==> src/rtl/mux16x1_registered.sv <==
// 16-to-1 lane selector with a registered output and a one-cycle valid flag.
// Lane k of D is D[k*WIDTH +: WIDTH]; the lane chosen by S is captured into Y when en is high.
module mux16x1_registered #(
  parameter int WIDTH = 1
) (
  input  logic                  clk,
  input  logic                  rst_n,
  input  logic                  en,
  input  logic [16*WIDTH-1:0]   D,
  input  logic [3:0]            S,
  output logic [WIDTH-1:0]      Y,
  output logic                  Y_valid
);

  // Unpacked lane view so an X on S yields an X lane in simulation
  // instead of silently resolving to a fixed lane.
  logic [WIDTH-1:0] lanes [16];
  logic [WIDTH-1:0] sel_data;

  for (genvar k = 0; k < 16; k++) begin : g_lane
    assign lanes[k] = D[k*WIDTH +: WIDTH];
  end

  assign sel_data = lanes[S];

  // NOTE: sequential state uses non-blocking assignments so every flop
  // samples pre-edge values; Y simply holds when en is low.
  always_ff @(posedge clk or negedge rst_n) begin
    if (!rst_n) begin
      Y       <= '0;
      Y_valid <= 1'b0;
    end else begin
      Y_valid <= en;
      if (en) Y <= sel_data;
    end
  end

endmodule

==> config.mk <==
export PLATFORM = asap7
export DESIGN_NAME = mux16x1_registered
export DESIGN_NICKNAME = d
export VERILOG_FILES = /design/src/rtl/mux16x1_registered.sv
export SDC_FILE = /design/constraint.sdc
export NUM_CORES = 1
export LEC_CHECK = 0
export BUFFER_PORTS_ARGS = -buffer_cell BUFx2_ASAP7_75t_R
export CORE_AREA = 1 1 5.1 5.3
export CORNER = TC
export CTS_BUF_LIST = BUFx4_ASAP7_75t_R
export CTS_CLUSTER_DIAMETER = 8
export CTS_CLUSTER_SIZE = 28
export DETAILED_ROUTE_END_ITERATION = 6
export DIE_AREA = 0 0 6.1 6.3
export PLACE_DENSITY = 0.6
export REMOVE_ABC_BUFFERS = 1
export SLEW_MARGIN = 15
export SYNTH_ARGS = -nofsm -noshare
export SYNTH_HDL_FRONTEND = slang
export SYNTH_SLANG_ARGS = --single-unit
==> constraint.sdc <==
# times in ps, capacitances in fF
create_clock -name clk -period 190 [get_ports clk]
set_input_delay 57 -clock clk [delete_from_list [all_inputs] [get_ports clk]]
set_output_delay 57 -clock clk [all_outputs]
set_load 0.5 [all_outputs]
==> results of run 1 <==
## worst reg2reg max path, stage delays in order (launching register included)
cell and delay (ps):
DFFASRHQNx1 59, BUFx3 23, BUFx3 17, NOR2x1 10, OR3x1 15
## power by group through the flow
stage	logic, mW	clock network (mW)	registers [mW]
after global routing	0.0311	0.0366	0.0122
after global placement	0.0264	0	0.0125
after detailed placement	0.0265	0	0.0125
after floorplan	0.0134	0	0.0124
after CTS	0.0280	0.0352	0.0122
final	0.0295	0.0344	0.0122
## area by class of cell
cell class                 count  area (sq um)  area share (%)
clock buffer                   3        0.3062           4.217
inverter                       6        0.2770           3.815
multi-input combinational     29         2.843           39.16
sequential                     2        0.7582           10.44
tap                           30        0.8748           12.05
tie                            2       0.08748           1.205
timing repair buffer          28         2.114           29.12
## stage by stage
step,cell area (sq um),utilization [%],cells,power (mW)
2_1_floorplan,3.966,-,39,0.02579
3_3_place_gp,6.765,41.24,95,0.03886
3_5_place_dp,6.765,41.24,95,0.03898
4_1_cts,7.159,43.64,99,0.07541
5_1_grt,7.261,44.27,100,0.07986
6_report,7.261,44.27,100,0.07611
## Yosys cell counts
| master | instances |
|---|---|
| AND2x2 | 6 |
| AND2x4 | 1 |
| AND3x1 | 1 |
| AND4x1 | 1 |
| AO211x2 | 1 |
| AO21x1 | 7 |
| BUFx6f | 1 |
| DFFASRHQNx1 | 2 |
| INVx1 | 5 |
| INVx2 | 1 |
| NAND2x1 | 2 |
| NOR2x1 | 1 |
| OA211x2 | 3 |
| OR2x2 | 1 |
| OR3x1 | 5 |
| TIEHIx1 | 1 |
## registers in the layout, indices dropped and copies added, names as in the netlist
signal / flops
Y_valid: 1
Y: 1
## cells by family after synthesis
| group | after synthesis | share of synthesized area [%] |
|---|---|---|
| DFF | 2 | 18.64 |
| and+or+nand+nor | 18 | 40.50 |
| other | 1 | 1.075 |
| buffers and inverters | 7 | 10.39 |
| AOI/OAI and AO/OA | 11 | 29.39 |
## per-layer routing
metal  vias to the layer above  track usage [%]  share of wire (%)
M4                          12            3.555                 18
M2                         186            5.419                 31
M6                           0                0                  0
M5                           0            3.047                9.4
M1                         192                -                  -
M7                           -                0                  0
M3                          28            6.347                 40
## final timing paths
check,endpoint,slack [ps],depth (start not counted)
worst max-delay path,Y,1,2
worst min-delay path,Y_valid,4,1
worst max register to register,Y,49,4
worst min register to register,Y,112,4
max in group asynchronous,Y,174,1
min in group clk,Y_valid,21,1
## what timing repair did
item | 4_1_cts | 5_1_grt
hold buffers | 0 | 0
setup endpoints to repair | 1 | 1
cloned | 0 | 0
gates resized for setup | 0 | 1
setup buffers | 1 | 1
==> flow_summary.toml, run 1 <==
[run_status]
status = "complete, no violations"

[critical_path]
cp_data_arrival_time_ps = 132
cp-start-kind = "flip-flop"
cp_slowest_cell = "DFFASRHQNx1"
required_ps = 133
crit_chain = "INVx1, BUFx3"
cp_top_family = "flip-flops"
cp_max_fo = 2
crit_path_start = "Y"
end_kind = "primary output"
max_stage_delay_ps = 59
reg2reg_from = "Y"
critPathBufInv = 2
crit_type = "reg -> out"

[power]
pwr-share-comb_pct = 38.7
p_leak_nw = 5.367
p_clk_share_pct = 45.2
vdd_drop_max_uv = 2954
power.switching_uw = 17.33
p_int_uw = 58.77
power_density_mw_per_mm2 = 10480
switching_share_pct = 22.77
pwr-share-seq_pct = 16.0

[sta]
relSlewSlack_pct = 89.72
finalSetupViolCount = 0
final.setup.tns_ps = 0
worst_clock_skew_ps = 0
whs_ps = 3.513
min_period_ps = 188.8
worst_pin_slew_ps = 32.90
fin_crit_sh_pct = 99.39
rsz0062_at_grt = "true"
report.final.slew_viol_count = 0
finalWorstSetupSlack_ps = 1.152
fmax_mhz = 5295
finalHoldViolCount = 0

[global_route]
grt_pass1_wl_microns = 171
grt_pass1_vias = 455
track_usage_pct = 3.654
grt_overflow = 0
grt_max_degree = 7

[logic_synthesis]
syn_area_sq_um = 4.068
synth_area_leader_cell = "DFFASRHQNx1"
synthCells = 39
synth_seq_area_share_pct = 18.64
ys.warnings.count = 1
synth.distinct_cells = 16
synth.area.top_cells = "DFFASRHQNx1 19%, AO21x1 15%, AND2x2 13%"
synth_top_area_share_pct = 18.64
syn_avg_cell_area_sq_um = 0.1043
synth_seq_cells = 2

[clock_network]
htreeDepth = 1
clkLatencyLatePin_ps = 43
root_buffer = "BUFx4"
path_clk_slew_ps = 9
cts_tree = "done"
clkSinkCount = 2
cts_buffers = 3
cts_buffer_depth = 2

[drt]
wl_per_cell_microns = 0.9600
firstDrtPassIters = 2
first_iter_violations = 1
drc = 0
ant_nets = 0
route.detailed.vias_per_inst = 4.180
wl_microns = 96
vias = 418
wl_m3_microns = 38
m2_length_microns = 30
dr_wl_m4_microns = 17

[flow_run]
cap_violations = 0

[floorplan]
core-area_sq_um = 16.40
rows = 15
die_area_sq_um = 38.43
start_util_pct = 24.80
die-width_microns = 6.100
fp.dieH_microns = 6.300
io_pins = 25

[worst_hold_path]
min_path_type = "in -> async"

[layout]
num-nets-final = 95
drive_gt1_share_pct = 62.86
fillCellCount = 95
antenna_cells = 0
final_common_cell = "BUFx2"
syn_to_final_growth_pct = 78.49
final_cell_mix = "23 x BUFx2, 7 x AO21x1, 6 x AND2x2"

[place]
portBuffers = 24
hpwl_microns = 87.50
dpl_worst_slack_ps = -23.60
gp_congestion = 0.4776
Note: power is estimated with default switching activity, not from simulation.
==> inputs of run 2 (changes only) <==
--- a/config.mk
+++ b/config.mk
@@ -8,7 +8,7 @@
 export BUFFER_PORTS_ARGS = -buffer_cell BUFx2_ASAP7_75t_R
 export CORE_AREA = 1 1 5.1 5.3
 export CORNER = TC
-export CTS_BUF_LIST = BUFx4_ASAP7_75t_R
+export CTS_BUF_LIST = BUFx8_ASAP7_75t_R
 export CTS_CLUSTER_DIAMETER = 8
 export CTS_CLUSTER_SIZE = 28
 export DETAILED_ROUTE_END_ITERATION = 6
==> constraint.sdc (replaced) <==
# times in ps, capacitances in fF
create_clock -name clk -period 160 [get_ports clk]
set_input_delay 48 -clock clk [delete_from_list [all_inputs] [get_ports clk]]
set_output_delay 48 -clock clk [all_outputs]
set_load 0.5 [all_outputs]
==> run 2 against run 1 <==
Effect of this change:
- the run now ends with setup timing unresolved
- highest routed layer unchanged
- die area is the same
- power grew 64%
- routed wire length grew 7.3%
- worst hold slack gained 10 ps
- critical path depth is the same
- via count grew 6.7%
- register-to-register slack lost 30 ps
- cell count grew 3.0%
- clock-buffer cell count is the same
==> flow_summary.toml, run 2 (synthesized netlist as in run 1, its figures left out) <==
[layout]
top_regs = "Y (1), Y_valid (1)"
syn_to_final_growth_pct = 92.11
drive_gt1_share_pct = 65.75
fillCellCount = 113
final_common_cell = "BUFx2"
final_cell_mix = "21 x BUFx2, 9 x BUFx3, 7 x AO21x1, 6 x AND2x2, 5 x OR3x1"
instances_no_fill = 103
antenna_cells = 0
num-nets-final = 98

[critical_path]
cp_slowest_cell = "DFFASRHQNx1"
critPathBufInv = 2
required_ps = 112
cp_data_arrival_time_ps = 129
cp_top_family = "flip-flops"
crit_type = "reg -> out"
end_kind = "primary output"
reg2reg_slack_ps = 18
max_stage_delay_ps = 59
cp_max_fo = 2
crit_chain = "INVx1, BUFx3"
cp-start-kind = "flip-flop"

[drt]
firstDrtPassIters = 1
vias = 446
wl_per_cell_microns = 1.000
wl_microns = 103
drc = 0
ant_nets = 0
first_iter_violations = 0
route.detailed.vias_per_inst = 4.330

[clock_network]
htreeDepth = 1
path_clk_slew_ps = 8
clkLatencyLatePin_ps = 40
root_buffer = "BUFx8"
cts_buffers = 3
clkSinkCount = 2
cts_buffer_depth = 2
cts_tree = "done"

[sta]
rsz0062_at_grt = "true"
finalSetupViolCount = 2
report.final.slew_viol_count = 0
finalWorstSetupSlack_ps = -16.84
fmax_mhz = 5655
whs_ps = 13.78
finalHoldViolCount = 0
relSlewSlack_pct = 91.34
min_period_ps = 176.8
worst_clock_skew_ps = 0
fin_crit_sh_pct = 110.5
worst_pin_slew_ps = 27.70

[place]
dpl_worst_slack_ps = -45.02
dp.cells = 97
portBuffers = 24
gp_congestion = 0.4794
hpwl_microns = 94.20

[worst_hold_path]
min_path_type = "in -> async"

[power]
switching_share_pct = 18.54
power.switching_uw = 23.09
p_int_uw = 101.4
power_density_mw_per_mm2 = 15930
vdd_drop_max_uv = 5961
pwr-share-comb_pct = 30.1
pwr-share-seq_pct = 11.7
p_leak_nw = 6.160
p_clk_share_pct = 58.3

[floorplan]
die-width_microns = 6.100
rows = 15
core-area_sq_um = 16.40
start_util_pct = 24.80
die_area_sq_um = 38.43
fp.dieH_microns = 6.300
io_pins = 25

[global_route]
track_usage_pct = 3.865
grt_pass1_vias = 500
grt_overflow = 0
grt_max_degree = 7
grt_pass1_wl_microns = 182

[run_status]
violations = "setup timing"
status = "finished, violations left"

[flow_run]
cap_violations = 0
-- run 2: cell count changes in the layout (fill, tap and decap cells not counted), sizes merged --
cell,delta
BUF,+3
-- run 2: power by group through the flow --
| stage | Combinational (mW) | Clock (mW) | Sequential (mW) |
|---|---|---|---|
| 6_report | 0.0374 | 0.0725 | 0.0145 |
| 5_1_grt | 0.0393 | 0.0746 | 0.0146 |
| 4_1_cts | 0.0359 | 0.0738 | 0.0145 |
| 3_5_place_dp | 0.0327 | 0 | 0.0149 |
| 3_3_place_gp | 0.0324 | 0 | 0.0149 |
| 2_1_floorplan | 0.0159 | 0 | 0.0148 |
-- run 2: what timing repair did --
| action | in CTS | in global routing |
|---|---|---|
| setup endpoints to repair | 3 | 3 |
| hold buffers | 1 | 0 |
| pin swaps | 0 | 0 |
| setup buffers | 1 | 1 |
| endpoints found under the hold margin | 2 | 0 |
| gates cloned | 0 | 0 |
| resized for setup | 4 | 2 |
-- run 2: metrics by stage --
step	setup TNS [ps]	utilization [%]	total power [mW]	area [sq um]
final	-25.92	47.64	0.1245	7.815
after detailed placement	-45.02	42.31	0.04754	6.940
after global placement	-43.43	42.31	0.04726	6.940
after CTS	-26.39	46.84	0.1241	7.684
after floorplan	-15.57	-	0.03063	3.966
after global routing	-32.35	47.64	0.1285	7.815
-- run 2: cell type report --
type	count	area, sq um	share of cell area [%]
Tap cell	30	0.8748	11.19
Tie cell	2	0.08748	1.119
Clock buffer	3	0.5249	6.716
Inverter	6	0.2916	3.731
Multi-Input combinational cell	29	2.843	36.38
Sequential cell	2	0.7582	9.701
Timing Repair Buffer	31	2.435	31.16
-- run 2: layer usage --
layer / part of all wire (%) / global-route usage [%] / wire length (microns)
M2: 30 / 5.624 / 31
M3: 42 / 6.753 / 43
M4: 18 / 4.014 / 19
M5: 7.8 / 3.047 / 8
M6: 0 / 0 / 0
M7: 0 / 0 / 0
-- run 2: final timing paths --
path,start,endpoint,depth (start not counted)
setup / recovery,Y,Y,2
min in group clk,en,Y_valid,2
hold reg to reg,Y,Y,4
hold / removal,rst_n,Y_valid,2
max in group asynchronous,rst_n,Y,2
setup reg to reg,Y,Y,4
==> inputs of run 3 (changes only) <==
==> constraint.sdc (replaced) <==
# times in ps, capacitances in fF
create_clock -name clk -period 160 [get_ports clk]
set_input_delay 24 -clock clk [delete_from_list [all_inputs] [get_ports clk]]
set_output_delay 24 -clock clk [all_outputs]
set_load 0.5 [all_outputs]
==> run 3 against run 2 <==
Effect of this change:
- the run now ends clean
- sequential cell count unchanged
- cell count decreased by 0.97%
- clock skew unchanged
- combinational power decreased by 8.3%
- setup slack improved by 24 ps
- power decreased by 2.6%
- largest cell class unchanged
- critical endpoint unchanged
- first-iteration DRC count unchanged
- clock-buffer cell count unchanged
- non-clock buffer count decreased by 1
- maximum frequency increased by 15%
- die area unchanged
- register-to-register slack improved by 16 ps
==> flow_summary.toml, run 3 (synthesized netlist as in run 1, its figures left out) <==
[floorplan]
io_pins = 25
core-area_sq_um = 16.40
die_area_sq_um = 38.43
start_util_pct = 24.80
rows = 15
die-width_microns = 6.100
fp.dieH_microns = 6.300

[critical_path]
cp-start-kind = "flip-flop"
cp_top_family = "flip-flops"
max_stage_delay_ps = 59
critPathBufInv = 2
cp_slowest_cell = "DFFASRHQNx1"
crit_type = "reg -> out"
worstRegToRegCells = 3
cp_data_arrival_time_ps = 129
required_ps = 136
end_kind = "primary output"
crit_cells = 2
crit_chain = "INVx1, BUFx2"
cp_max_fo = 2

[sta]
finalWorstSetupSlack_ps = 6.829
finalHoldViolCount = 0
report.final.slew_viol_count = 0
fmax_mhz = 6529
finalSetupViolCount = 0
relSlewSlack_pct = 89.82
worst_clock_skew_ps = 0
final.setup.tns_ps = 0
worst_pin_slew_ps = 32.57
min_period_ps = 153.2
whs_ps = 5.264
rsz0062_at_grt = "false"
fin_crit_sh_pct = 95.73

[layout]
num-nets-final = 97
fin_area_sq_um = 7.596
fin_util_pct = 46.31
antenna_cells = 0
instances_no_fill = 102
drive_gt1_share_pct = 63.89
top_regs = "Y (1), Y_valid (1)"
final_common_cell = "BUFx2"
final_cell_mix = "27 x BUFx2, 7 x AO21x1, 6 x AND2x2, 5 x INVx1, 5 x OR3x1"
syn_to_final_growth_pct = 86.73

[clock_network]
path_clk_slew_ps = 8
cts_tree = "done"
root_buffer = "BUFx8"
cts_buffers = 3
clkSinkCount = 2
cts_buffer_depth = 2
clkLatencyLatePin_ps = 40
htreeDepth = 1

[place]
dpl_cell_area_sq_um = 6.765
dp.cells = 95
dpl_worst_slack_ps = -19.95
hpwl_microns = 88.20
portBuffers = 24
gp_congestion = 0.4775

[drt]
firstDrtPassIters = 1
wl_per_cell_microns = 0.9804
drc = 0
wl_m3_microns = 42
m2_length_microns = 31
route.detailed.vias_per_inst = 4.343
vias = 443
first_iter_violations = 0
ant_nets = 0
dr_wl_m4_microns = 18
wl_microns = 100

[global_route]
grt_overflow = 0
grt_pass1_wl_microns = 177
grt_pass1_vias = 480
grt_max_degree = 7
track_usage_pct = 3.788

[power]
vdd_drop_max_uv = 5291
total_power_uw = 121.3
p_leak_nw = 5.788
power_density_mw_per_mm2 = 15970

[run_status]
status = "complete, no violations"

[flow_run]
cap_violations = 0

[worst_hold_path]
min_path_type = "in -> async"
==> run 3: changes by cell type in the layout (fill, tap and decap cells not counted), sizes merged <==
cell  change
BUF       -1
==> run 3: worst paths after layout <==
path | endpoint | slack (ps) | start
worst max-delay path | Y | 7 | Y
worst min-delay path | Y_valid | 5 | rst_n
worst max register to register | Y | 34 | Y
worst min register to register | Y | 99 | Y
max in group asynchronous | Y | 142 | rst_n
min in group clk | Y_valid | 9 | en
==> run 3: power by group <==
group / internal (mW) / total, mW / switching, mW
clock network: 0.0628 / 0.0725 / 0.00966
logic: 0.0221 / 0.0343 / 0.0121
registers: 0.0138 / 0.0145 / 0.000750
==> run 3: layout make-up <==
cell class              count  area, sq um
fillers                   104        8.806
multi-input cells          29        2.843
repair buffers             30        2.231
well taps                  30       0.8748
flip-flops and latches      2       0.7582
clock buffers               3       0.5249
inverters                   6       0.2770
tie cells                   2      0.08748
==> run 3: per-layer routing <==
| metal | vias to the layer above | global-route usage [%] | share of wire [%] |
|---|---|---|---|
| M1 | 196 | - | - |
| M2 | 203 | 5.726 | 31 |
| M3 | 32 | 6.753 | 42 |
| M4 | 12 | 3.670 | 18 |
| M5 | 0 | 2.829 | 7.0 |
| M6 | 0 | 0 | 0 |
| M7 | - | 0 | 0 |
==> run 3: what timing repair did <==
action | 4_1_cts | 5_1_grt
endpoints found under the hold margin | 3 | 0
gates resized for setup | 0 | 0
endpoints found under the setup margin | 0 | 1
hold buffers | 3 | 0
setup buffers | 0 | 1
==> run 3: worst min-delay path, cell delays in order <==
cell	delay [ps]
BUFx2	13
BUFx2	16
BUFx2	18
